[config.mk]
export PLATFORM = ihp-sg13g2
export DESIGN_NAME = cnt_load_driver
export DESIGN_NICKNAME = d
export VERILOG_FILES = /design/src/rtl/cnt_drv_pkg.sv /design/src/rtl/cnt_expect.sv /design/src/rtl/cnt_load_driver.sv
export SDC_FILE = /design/constraint.sdc
export NUM_CORES = 1
export LEC_CHECK = 0
export ABC_AREA = 1
export BUFFER_PORTS_ARGS = -buffer_cell sg13g2_buf_2
export CORE_ASPECT_RATIO = 1.1
export CORE_UTILIZATION = 35
export DETAILED_ROUTE_END_ITERATION = 6
export PLACE_DENSITY = 0.65
export SLEW_MARGIN = 10
export SYNTH_ARGS = -nofsm -noshare
export SYNTH_HDL_FRONTEND = slang
export SYNTH_SLANG_ARGS = --single-unit
[constraint.sdc]
create_clock -name CLOCK -period 2.1 [get_ports CLOCK]
set_input_delay 0.21 -clock CLOCK [delete_from_list [all_inputs] [get_ports CLOCK]]
set_output_delay 0.21 -clock CLOCK [all_outputs]
set_load 0.01 [all_outputs]
[src/rtl/cnt_drv_pkg.sv]
// cnt_drv_pkg: shared state encoding and LOAD select codes for the
// loadable up-counter initiator (cnt_load_driver).
package cnt_drv_pkg;

    // FSM encoding kept as fixed 3-bit codes so legacy dumps stay readable
    typedef enum logic [2:0] {
        IDLE = 3'd0,
        LD   = 3'd1,
        RUN  = 3'd2,
        FIN  = 3'd3,
        FAIL = 3'd4
    } state_t;

    // Default LOAD select values understood by the counter block
    localparam logic [2:0] LOAD_IDLE = 3'd0;
    localparam logic [2:0] LOAD_CODE = 3'd1;

endpackage

[src/rtl/cnt_expect.sv]
// cnt_expect: expected-count tracker for cnt_load_driver.
// Holds the expected counter value, its load/increment (wrapping mod
// 2^WIDTH), the terminal-count compare and, when CNT_CHECK_EN is defined,
// the compare of the fed-back CNT against the expected value.
module cnt_expect #(
    parameter int WIDTH = 8
) (
    input  logic             clk,
    input  logic             rst,
    input  logic             clr,
    input  logic             inc,
    input  logic [WIDTH-1:0] start_val,
    input  logic [WIDTH-1:0] stop_val,
    input  logic [WIDTH-1:0] cnt,
    output logic             at_stop,
    output logic             mismatch
);

    logic [WIDTH-1:0] exp_r;

    // Expected count: reload with the start value, then step with the counter
    always_ff @(posedge clk or posedge rst) begin
        if (rst) begin
            exp_r <= {WIDTH{1'b0}};
        end else if (clr) begin
            exp_r <= start_val;
        end else if (inc) begin
            exp_r <= exp_r + {{(WIDTH-1){1'b0}}, 1'b1};
        end else begin
            exp_r <= exp_r;
        end
    end

    assign at_stop = (exp_r == stop_val);

`ifdef CNT_CHECK_EN
    assign mismatch = (cnt != exp_r);
`else
    // Without the checker the fed-back count is deliberately ignored
    logic unused_cnt_s;
    assign unused_cnt_s = ^cnt;
    assign mismatch     = 1'b0;
`endif

endmodule

[src/rtl/cnt_load_driver.sv]
// cnt_load_driver: initiator for the loadable up-counter (CNT/ENA/LOAD/DATA).
// Accepts a {start, stop} request, loads the counter with start for one
// cycle, then enables it until the expected count reaches stop.
// Optional macro CNT_CHECK_EN: when defined, CNT is compared against the
// expected count every RUN cycle; a mismatch aborts to FAIL and sets the
// sticky ERR flag. When undefined, ERR is tied low and FAIL is unreachable.
module cnt_load_driver #(
    parameter int         WIDTH     = 8,
    parameter logic [2:0] LOAD_CODE = cnt_drv_pkg::LOAD_CODE,
    parameter logic [2:0] LOAD_IDLE = cnt_drv_pkg::LOAD_IDLE
) (
    input  logic             CLOCK,
    input  logic             RESET,
    input  logic             START,
    input  logic             ABORT,
    input  logic [WIDTH-1:0] START_VAL,
    input  logic [WIDTH-1:0] STOP_VAL,
    input  logic [WIDTH-1:0] CNT,
    output logic             ENA,
    output logic [2:0]       LOAD,
    output logic [WIDTH-1:0] DATA,
    output logic             BUSY,
    output logic             DONE,
    output logic             ERR
);

    import cnt_drv_pkg::*;

    state_t           state_r;
    state_t           state_nxt_s;
    logic [WIDTH-1:0] start_r;
    logic [WIDTH-1:0] stop_r;
    logic [WIDTH-1:0] data_r;
    logic [2:0]       load_r;
    logic             busy_r;
    logic             done_r;
    logic             accept_s;
    logic             exp_clr_s;
    logic             exp_inc_s;
    logic             at_stop_s;
    logic             mismatch_s;
    logic             ena_s;

    cnt_expect #(
        .WIDTH (WIDTH)
    ) u_expect (
        .clk       (CLOCK),
        .rst       (RESET),
        .clr       (exp_clr_s),
        .inc       (exp_inc_s),
        .start_val (start_r),
        .stop_val  (stop_r),
        .cnt       (CNT),
        .at_stop   (at_stop_s),
        .mismatch  (mismatch_s)
    );

    // Next-state logic; ABORT overrides every transition out of a busy state
    always_comb begin
        state_nxt_s = state_r;
        accept_s    = 1'b0;
        exp_clr_s   = 1'b0;
        exp_inc_s   = 1'b0;
        case (state_r)
            IDLE: begin
                if (START && !ABORT) begin
                    state_nxt_s = LD;
                    accept_s    = 1'b1;
                end else begin
                    state_nxt_s = IDLE;
                end
            end
            LD: begin
                if (ABORT) begin
                    state_nxt_s = IDLE;
                end else begin
                    state_nxt_s = RUN;
                    exp_clr_s   = 1'b1;
                end
            end
            RUN: begin
                if (ABORT) begin
                    state_nxt_s = IDLE;
                end else if (mismatch_s) begin
                    state_nxt_s = FAIL;
                end else if (at_stop_s) begin
                    state_nxt_s = FIN;
                end else begin
                    state_nxt_s = RUN;
                    exp_inc_s   = 1'b1;
                end
            end
            FIN: begin
                state_nxt_s = IDLE;
            end
            FAIL: begin
                state_nxt_s = IDLE;
            end
            default: begin
                state_nxt_s = IDLE;
            end
        endcase
    end

    // Counter enable follows the RUN state and exp in the same cycle so the
    // counter steps in lockstep with exp; dropped on mismatch or abort
    always_comb begin
        if (state_r == RUN) begin
            ena_s = !at_stop_s && !mismatch_s && !ABORT;
        end else begin
            ena_s = 1'b0;
        end
    end

    // State register and request capture
    always_ff @(posedge CLOCK or posedge RESET) begin
        if (RESET) begin
            state_r <= IDLE;
            start_r <= {WIDTH{1'b0}};
            stop_r  <= {WIDTH{1'b0}};
            data_r  <= {WIDTH{1'b0}};
        end else begin
            state_r <= state_nxt_s;
            if (accept_s) begin
                start_r <= START_VAL;
                stop_r  <= STOP_VAL;
                data_r  <= START_VAL;
            end else begin
                start_r <= start_r;
                stop_r  <= stop_r;
                data_r  <= data_r;
            end
        end
    end

    // Registered LOAD/BUSY/DONE decoded from the state being entered
    always_ff @(posedge CLOCK or posedge RESET) begin
        if (RESET) begin
            load_r <= LOAD_IDLE;
            busy_r <= 1'b0;
            done_r <= 1'b0;
        end else begin
            load_r <= (state_nxt_s == LD) ? LOAD_CODE : LOAD_IDLE;
            busy_r <= (state_nxt_s != IDLE);
            done_r <= (state_nxt_s == FIN);
        end
    end

`ifdef CNT_CHECK_EN
    logic err_r;

    // Sticky error: cleared by an accepted request, set on entering FAIL
    always_ff @(posedge CLOCK or posedge RESET) begin
        if (RESET) begin
            err_r <= 1'b0;
        end else if (accept_s) begin
            err_r <= 1'b0;
        end else if (state_nxt_s == FAIL) begin
            err_r <= 1'b1;
        end else begin
            err_r <= err_r;
        end
    end

    assign ERR = err_r;
`else
    assign ERR = 1'b0;
`endif

    assign ENA  = ena_s;
    assign LOAD = load_r;
    assign DATA = data_r;
    assign BUSY = busy_r;
    assign DONE = done_r;

endmodule

==> results of run 1 <==
==> power breakdown <==
group / switching [mW] / internal, mW
clock: 0.127 / 0.160
combinational: 0.148 / 0.163
sequential: 0.0871 / 0.926
total: 0.361 / 1.25
==> layout make-up <==
cell class,count,area [µm²],area share
clock buffer,9,130.6,0.04309
clock inverter,3,16.33,0.005386
inverter,14,78.02,0.02573
multi-input combinational,96,1009,0.3327
sequential,29,1421,0.4686
tie,3,21.77,0.007181
timing repair buffer,41,355.6,0.1173
==> logic make-up after synthesis <==
logic type      after synthesis  synth area share
buf+inv                      21           0.05088
xor+xnor                      9           0.05088
mux                          11           0.07774
flops                        29            0.5534
other cells                   1          0.002827
simple gates                 60            0.2064
compound gates               16           0.05795
==> cells in the mapped netlist, types with 3 or more instances <==
library cell / instances / share of area
dfrbpq_1: 29 / 0.55
nand2_1: 19 / 0.054
nand3_1: 17 / 0.060
inv_1: 13 / 0.028
mux2_1: 11 / 0.078
nor2_1: 9 / 0.025
o21ai_1: 9 / 0.032
xnor2_1: 8 / 0.045
a21oi_1: 6 / 0.021
buf_1: 6 / 0.017
nand2_2: 5 / 0.021
nand4_1: 3 / 0.013
nor2_2: 3 / 0.013
==> critical path, delay by kind of cell, from the launching register on <==
kind	cells	cell delay [ns]
simple gates	1	0.25
compound gates	1	0.21
buf+inv	2	0.19
flops	1	0.18
==> stage by stage <==
stage,std cells,instance area (µm²)
after floorplan,149,2582
after global placement,183,2885
after detailed placement,183,2885
after CTS,195,3032
after global routing,195,3032
final,195,3032
==> registers in the layout, indices dropped and copies added (netlist names) <==
| signal | cells |
|---|---|
| LOAD | 1 |
| stop_r | 8 |
| DONE | 1 |
| u_expect.exp_r | 8 |
| state_r | 2 |
| DATA | 8 |
| BUSY | 1 |
==> per-layer routing <==
metal,part of all wire,global-route usage,vias to the layer above,wire [µm]
Metal1,-,-,594,-
Metal2,0.55,0.1153,448,2353
Metal3,0.43,0.07129,8,1843
Metal4,0.019,0,0,81
Metal5,0,0,-,0
==> worst max path at each step <==
stage | from | endpoint | slack, ns | cells past startpoint
after floorplan | RESET | BUSY | 1.18 | 1
after global placement | u_expect.exp_r[0] | u_expect.exp_r[0] | 0.98 | 8
after detailed placement | u_expect.exp_r[0] | u_expect.exp_r[0] | 0.99 | 8
after CTS | state_r[0] | ENA | 0.83 | 4
after global routing | state_r[0] | ENA | 0.71 | 4
final | state_r[0] | ENA | 0.85 | 4
==> impl_metrics.toml, run 1 <==
[global_routing]
grt_pass1_wl_um = 6912
overflow = 0
grt_pass1_vias = 1086
grt_max_degree = 9
antenna_found_initial = 0
grt_usage = 0.04517

[floorplan]
die_h_um = 124.8
rows = 23
coreArea_um2 = 7053
dieArea_um2 = 14560
tap-cell-count = 0
fp.dieW_um = 116.7
pin_count = 43
start_util = 0.3640

[route]
wl_per_cell_um = 21.94
antenna_left = 0
drt_wl_total_um = 4278
drc = 0
drt_iter0_drc = 53
vias_per_cell = 5.385
drtPass1Iterations = 4
vias = 1050

[sta]
setup_ws_ns = 0.8528
rsz0062_at_grt = "no"
finalSetupViolations = 0
fanout_violations = 0
fin_crit_ns = 1.247
slew_headroom = 0.8917
tightestPinTransition_ns = 0.2716
timing.final.crit_share = 0.5939
slew_viol_final = 0
hold-worst-slack_ns = 0.1721
hold_violations = 0
skew_ns = 0.003776
fin_setup_tns_ns = 0
fmax_mhz = 801.8

[worst_hold_path]
holdPathEnd = "DATA[3]"
min_path_cells = 3
hold_start = "START_VAL[3]"
min_path_type = "input pin to flip-flop"

[clocking]
clkLatencyLatePin_ns = 0.21
root_buffer = "buf_4"
path_clk_slew_ns = 0.03
cts_setup_buffers = 0
cts.sinks = 29
tritoncts = "built"
hold_buffers = 0
post_cts_resized = 0
cts_buffer_depth = 2
htreeDepth = 3
cts_buffers = 9

[synthesis]
synthFlopType = "dfrbpq_1"
synthCells = 147
avgSynthCellArea_um2 = 17.47
syn_area_um2 = 2567
yosys_warnings = 1
ys_seq_area_frac = 0.5534
synth_seq_cells = 29
ys_types = 22

[final_layout]
diodes = 0
nFillCells = 450
final_common_cell = "buf_2"
final_util = 0.4299
nets = 222
area_growth_pct = 18.09
mostFrequentLayoutCells = "buf_2, dfrbpq_1, nand2_1"
drive_gt1_frac = 0.2667

[power]
power_mw = 1.612
power.density_nw_per_um2 = 531.6
p_leak_nw = 263.8
ir_drop_v = 0.006532

[placement]
place_hpwl_um = 3421
place_congestion = 0.4731
post-place-ws_ns = 0.9881
port_buffers = 31

[critical_path]
r2r-end = "u_expect.exp_r[0]"
cp_max_fo = 6
r2r_slack_ns = 0.97
r2r_start = "u_expect.exp_r[0]"
rr_worst_depth = 8
cpMaxStageDelayCell = "nand3b_1"
criticalPathCategory = "flip-flop to primary output"
worstSetupStartpointType = "flip-flop"
end_kind = "primary output"
cp.required_ns = 1.89
crit_path_max_incr_delay_ns = 0.25
worst_ep_arrival_time_ns = 1.04
crit_chain = "inv_1 > nand3b_1 > a21oi_1 > buf_2"

[job]
maxCapViolCount = 0

[outcome]
outcome = "finished clean"
(Power assumes the default switching activity.)
==> run 2, diff against run 1 <==
- PLACE_DENSITY: 0.65 -> 0.68
- clock period: 2.1 -> 1.14 ns (I/O delays scaled with it)
==> impl_metrics.toml, run 2 (synthesized netlist as in run 1, its figures left out) <==
[worst_hold_path]
hold_start = "START_VAL[5]"
min_path_cells = 3
min_path_type = "input pin to flip-flop"
holdPathEnd = "DATA[5]"

[route]
drt_iter0_drc = 55
antenna_left = 0
wl_metal2_um = 2343
vias = 1088
dr_wl_metal4_um = 91
wl_metal3_um = 2068
drt_wl_total_um = 4503
vias_per_cell = 5.333
drc = 0
wl_per_cell_um = 22.07
drtPass1Iterations = 4

[sta]
fanout_violations = 0
fin_crit_ns = 1.027
slew_viol_final = 0
hold_violations = 0
setup_ws_ns = 0.1134
tightestPinTransition_ns = 0.2257
fmax_mhz = 974.1
finalSetupViolations = 0
timing.final.crit_share = 0.9005
skew_ns = 0.006345
slew_headroom = 0.9100

[critical_path]
r2r_start = "u_expect.exp_r[1]"
criticalPathCategory = "flip-flop to flip-flop"
r2r-end = "u_expect.exp_r[1]"
rr_worst_depth = 7
worst_ep_arrival_time_ns = 1.11
end_kind = "flip-flop"
r2r_slack_ns = 0.11
cp_max_fo = 8
worstSetupStartpointType = "flip-flop"
cp.required_ns = 1.22

[global_routing]
grt_pass1_vias = 1175
overflow = 0
grt_usage = 0.04679
grt_max_degree = 9
antenna_found_initial = 0
grt_pass1_wl_um = 7228

[floorplan]
start_util = 0.3640
pin_count = 43
die_h_um = 124.8
tap-cell-count = 0
rows = 23
fp.dieW_um = 116.7
coreArea_um2 = 7053
dieArea_um2 = 14560

[final_layout]
nets = 231
area_growth_pct = 22.33
final_area_um2 = 3141
mostFrequentLayoutCells = "buf_2, dfrbpq_1, nand2_1"
drive_gt1_frac = 0.3039
diodes = 0
final_common_cell = "buf_2"

[clocking]
cts.sinks = 29
tritoncts = "built"
cts_buffer_depth = 2
path_clk_slew_ns = 0.04
cts_buffers = 9
root_buffer = "buf_4"
clkLatencyLatePin_ns = 0.22
htreeDepth = 3

[placement]
place_congestion = 0.4829
post-place-ws_ns = 0.06475
place_area_um2 = 2961
port_buffers = 31
place_hpwl_um = 3431

[power]
power.density_nw_per_um2 = 970.6
p_leak_nw = 261.0
ir_drop_v = 0.01528

[job]
maxCapViolCount = 0

[outcome]
outcome = "finished clean"
==> run 2: changes by cell type in the layout (fill, tap and decap cells not counted), sizes merged <==
cell / before / now
buf: 50 / 59
==> run 2: repair_timing <==
item                                    in CTS  in global routing
resized for setup                            1                  6
setup buffers                                0                  2
hold buffers                                 0                  0
pin swaps                                    0                  1
endpoints found under the setup margin       1                  4
==> run 2: layer usage <==
metal   vias to the layer above  track usage  share of wire
Metal5                        -            0              0
Metal4                        0            0          0.020
Metal3                       15      0.07494           0.46
Metal2                      459       0.1179           0.52
Metal1                      614            -              -
==> run 2: how the worst max path moves through the flow <==
stage                                 start                end  slack (ns)
after floorplan           u_expect.exp_r[0]  u_expect.exp_r[0]        0.22
final                     u_expect.exp_r[1]  u_expect.exp_r[1]        0.11
after global routing      u_expect.exp_r[1]  u_expect.exp_r[1]      -0.003
after global placement    u_expect.exp_r[1]  u_expect.exp_r[4]        0.12
after CTS                 u_expect.exp_r[6]                ENA        0.02
after detailed placement  u_expect.exp_r[1]  u_expect.exp_r[1]        0.06
==> run 2: worst max-delay path, stage by stage (launching register included) <==
cell and delay, ns:
dfrbpq_2 0.22, xnor2_1 0.11, nand2_2 0.07, nor2_2 0.09
nand2_2 0.07, nand2_2 0.08, nand2_2 0.13, o21ai_1 0.13
==> run 2: layout make-up <==
cell class / count / area [µm²]
flip-flops and latches: 29 / 1430
tie cells: 3 / 21.77
inverters: 14 / 78.02
repair buffers: 50 / 446.3
multi-input cells: 96 / 1018
clock inverters: 3 / 16.33
clock buffers: 9 / 130.6
fillers: 433 / 3912
==> run 2: report_power, final <==
group,internal (mW),switching [mW]
registers,1.72,0.143
logic,0.331,0.314
clock network,0.295,0.243
total,2.35,0.700
==> run 2: metrics by stage <==
step,hold WS (ns),TNS (ns),cells,util,total power [mW]
CTS,0.05680,0,202,0.4410,3.038
global placement,0.2896,0,190,0.4199,2.464
floorplan,0.2281,0,149,-,2.280
global route,0.05390,-0.002986,204,0.4453,3.222
detailed placement,0.2922,0,190,0.4199,2.488
finish,0.06535,0,204,0.4453,3.048
==> run 3, diff against run 2 <==
- REMOVE_ABC_BUFFERS: unset -> 1
==> impl_metrics.toml, run 3 (synthesized netlist as in run 1, its figures left out) <==
[sta]
setup_ws_ns = 0.09795
finalSetupViolations = 0
timing.final.crit_share = 0.9141
fmax_mhz = 959.6
tightestPinTransition_ns = 0.2230
fin_crit_ns = 1.042
slew_viol_final = 0
hold_violations = 0
fanout_violations = 0
skew_ns = 0.005909
fin_setup_tns_ns = 0
rsz0062_at_grt = "no"
slew_headroom = 0.9111

[placement]
placed_cells_incl_taps = 188
place_hpwl_um = 3421
place_area_um2 = 2923
place_congestion = 0.4764
post-place-ws_ns = 0.1580
port_buffers = 31

[global_routing]
grt_pass1_vias = 1093
grt_max_degree = 9
grt_pass1_wl_um = 6710
overflow = 0
antenna_found_initial = 0
grt_usage = 0.04369

[floorplan]
fp.dieW_um = 116.7
dieArea_um2 = 14560
die_h_um = 124.8
coreArea_um2 = 7053
pin_count = 43
tap-cell-count = 0
rows = 23
start_util = 0.3640

[route]
vias = 1047
wl_metal3_um = 1825
wl_metal2_um = 2372
vias_per_cell = 5.158
drt_wl_total_um = 4228
antenna_left = 0
dr_wl_metal4_um = 30
wl_per_cell_um = 20.83
drc = 0
drtPass1Iterations = 4
drt_iter0_drc = 64

[final_layout]
regArea_um2 = 1422
mostFrequentLayoutCells = "buf_2, dfrbpq_1, nand2_1"
area_growth_pct = 20.71
drive_gt1_frac = 0.2709
multi_input_area_um2 = 1014
instances_no_fill = 203
final_common_cell = "buf_2"
nets = 230
final_util = 0.4394
nFillCells = 436
diodes = 0
final_area_um2 = 3099

[outcome]
outcome = "finished clean"

[clocking]
path_clk_slew_ns = 0.04
cts.sinks = 29
htreeDepth = 3
hold_buffers = 0
tritoncts = "built"
cts_buffers = 9
root_buffer = "buf_4"
clkLatencyLatePin_ns = 0.22
cts_buffer_depth = 2

[critical_path]
worstSetupStartpointType = "flip-flop"
worst_ep_arrival_time_ns = 0.93
cp.required_ns = 1.03
criticalPathCategory = "flip-flop to primary output"
end_kind = "primary output"
r2r_start = "u_expect.exp_r[6]"
cp-startpoint = "u_expect.exp_r[6]"
cp_max_fo = 5

[worst_hold_path]
hold_start = "START_VAL[3]"
min_path_type = "input pin to flip-flop"

[power]
power.density_nw_per_um2 = 968.2
p_leak_nw = 261.4
ir_drop_v = 0.006496

[job]
maxCapViolCount = 0
[run 3: final timing paths]
path | end | slack, ns | cells after the start
max | ENA | 0.1 | 5
min | DATA[3] | 0.07 | 3
max reg2reg | u_expect.exp_r[3] | 0.14 | 7
min reg2reg | DATA[5] | 0.31 | 2
max in group asynchronous | stop_r[1] | 0.60 | 3
min in group asynchronous | stop_r[7] | 0.25 | 2
[run 3: power breakdown]
part | internal (mW) | switching [mW] | total, mW
sequential | 1.71 | 0.129 | 1.84
combinational | 0.317 | 0.306 | 0.623
clock | 0.296 | 0.244 | 0.540
[run 3: layer usage]
layer	vias up	global-route usage	part of all wire
Metal1	613	-	-
Metal2	428	0.1087	0.56
Metal3	6	0.07105	0.43
Metal4	0	0	0.0071
Metal5	-	0	0
[run 3: area by class of cell]
type	count	area share
Clock inverter	3	0.005269
Multi-Input combinational cell	96	0.3273
Inverter	14	0.02518
Sequential cell	29	0.4590
Clock buffer	9	0.04215
Tie cell	3	0.007026
Timing Repair Buffer	49	0.1341
[run 3: what timing repair did]
item / in CTS / in global routing
gates resized for setup: 1 / 1
endpoints found under the setup margin: 1 / 1
cloned: 0 / 0
setup buffers: 0 / 3
[run 3: worst max-delay path, stage by stage, from the launching register on]
cell,delay [ns]
dfrbpq_1,0.23
xnor2_1,0.11
nand2_1,0.09
nor2_2,0.09
a21oi_2,0.09
buf_2,0.10
[run 3: metrics by stage]
| stage | hold slack, ns | total power, mW |
|---|---|---|
| 2_1_floorplan | 0.2281 | 2.277 |
| 6_report | 0.07111 | 3.001 |
| 3_5_place_dp | 0.2929 | 2.477 |
| 4_1_cts | 0.05889 | 3.030 |
| 3_3_place_gp | 0.2896 | 2.462 |
| 5_1_grt | 0.05297 | 3.177 |
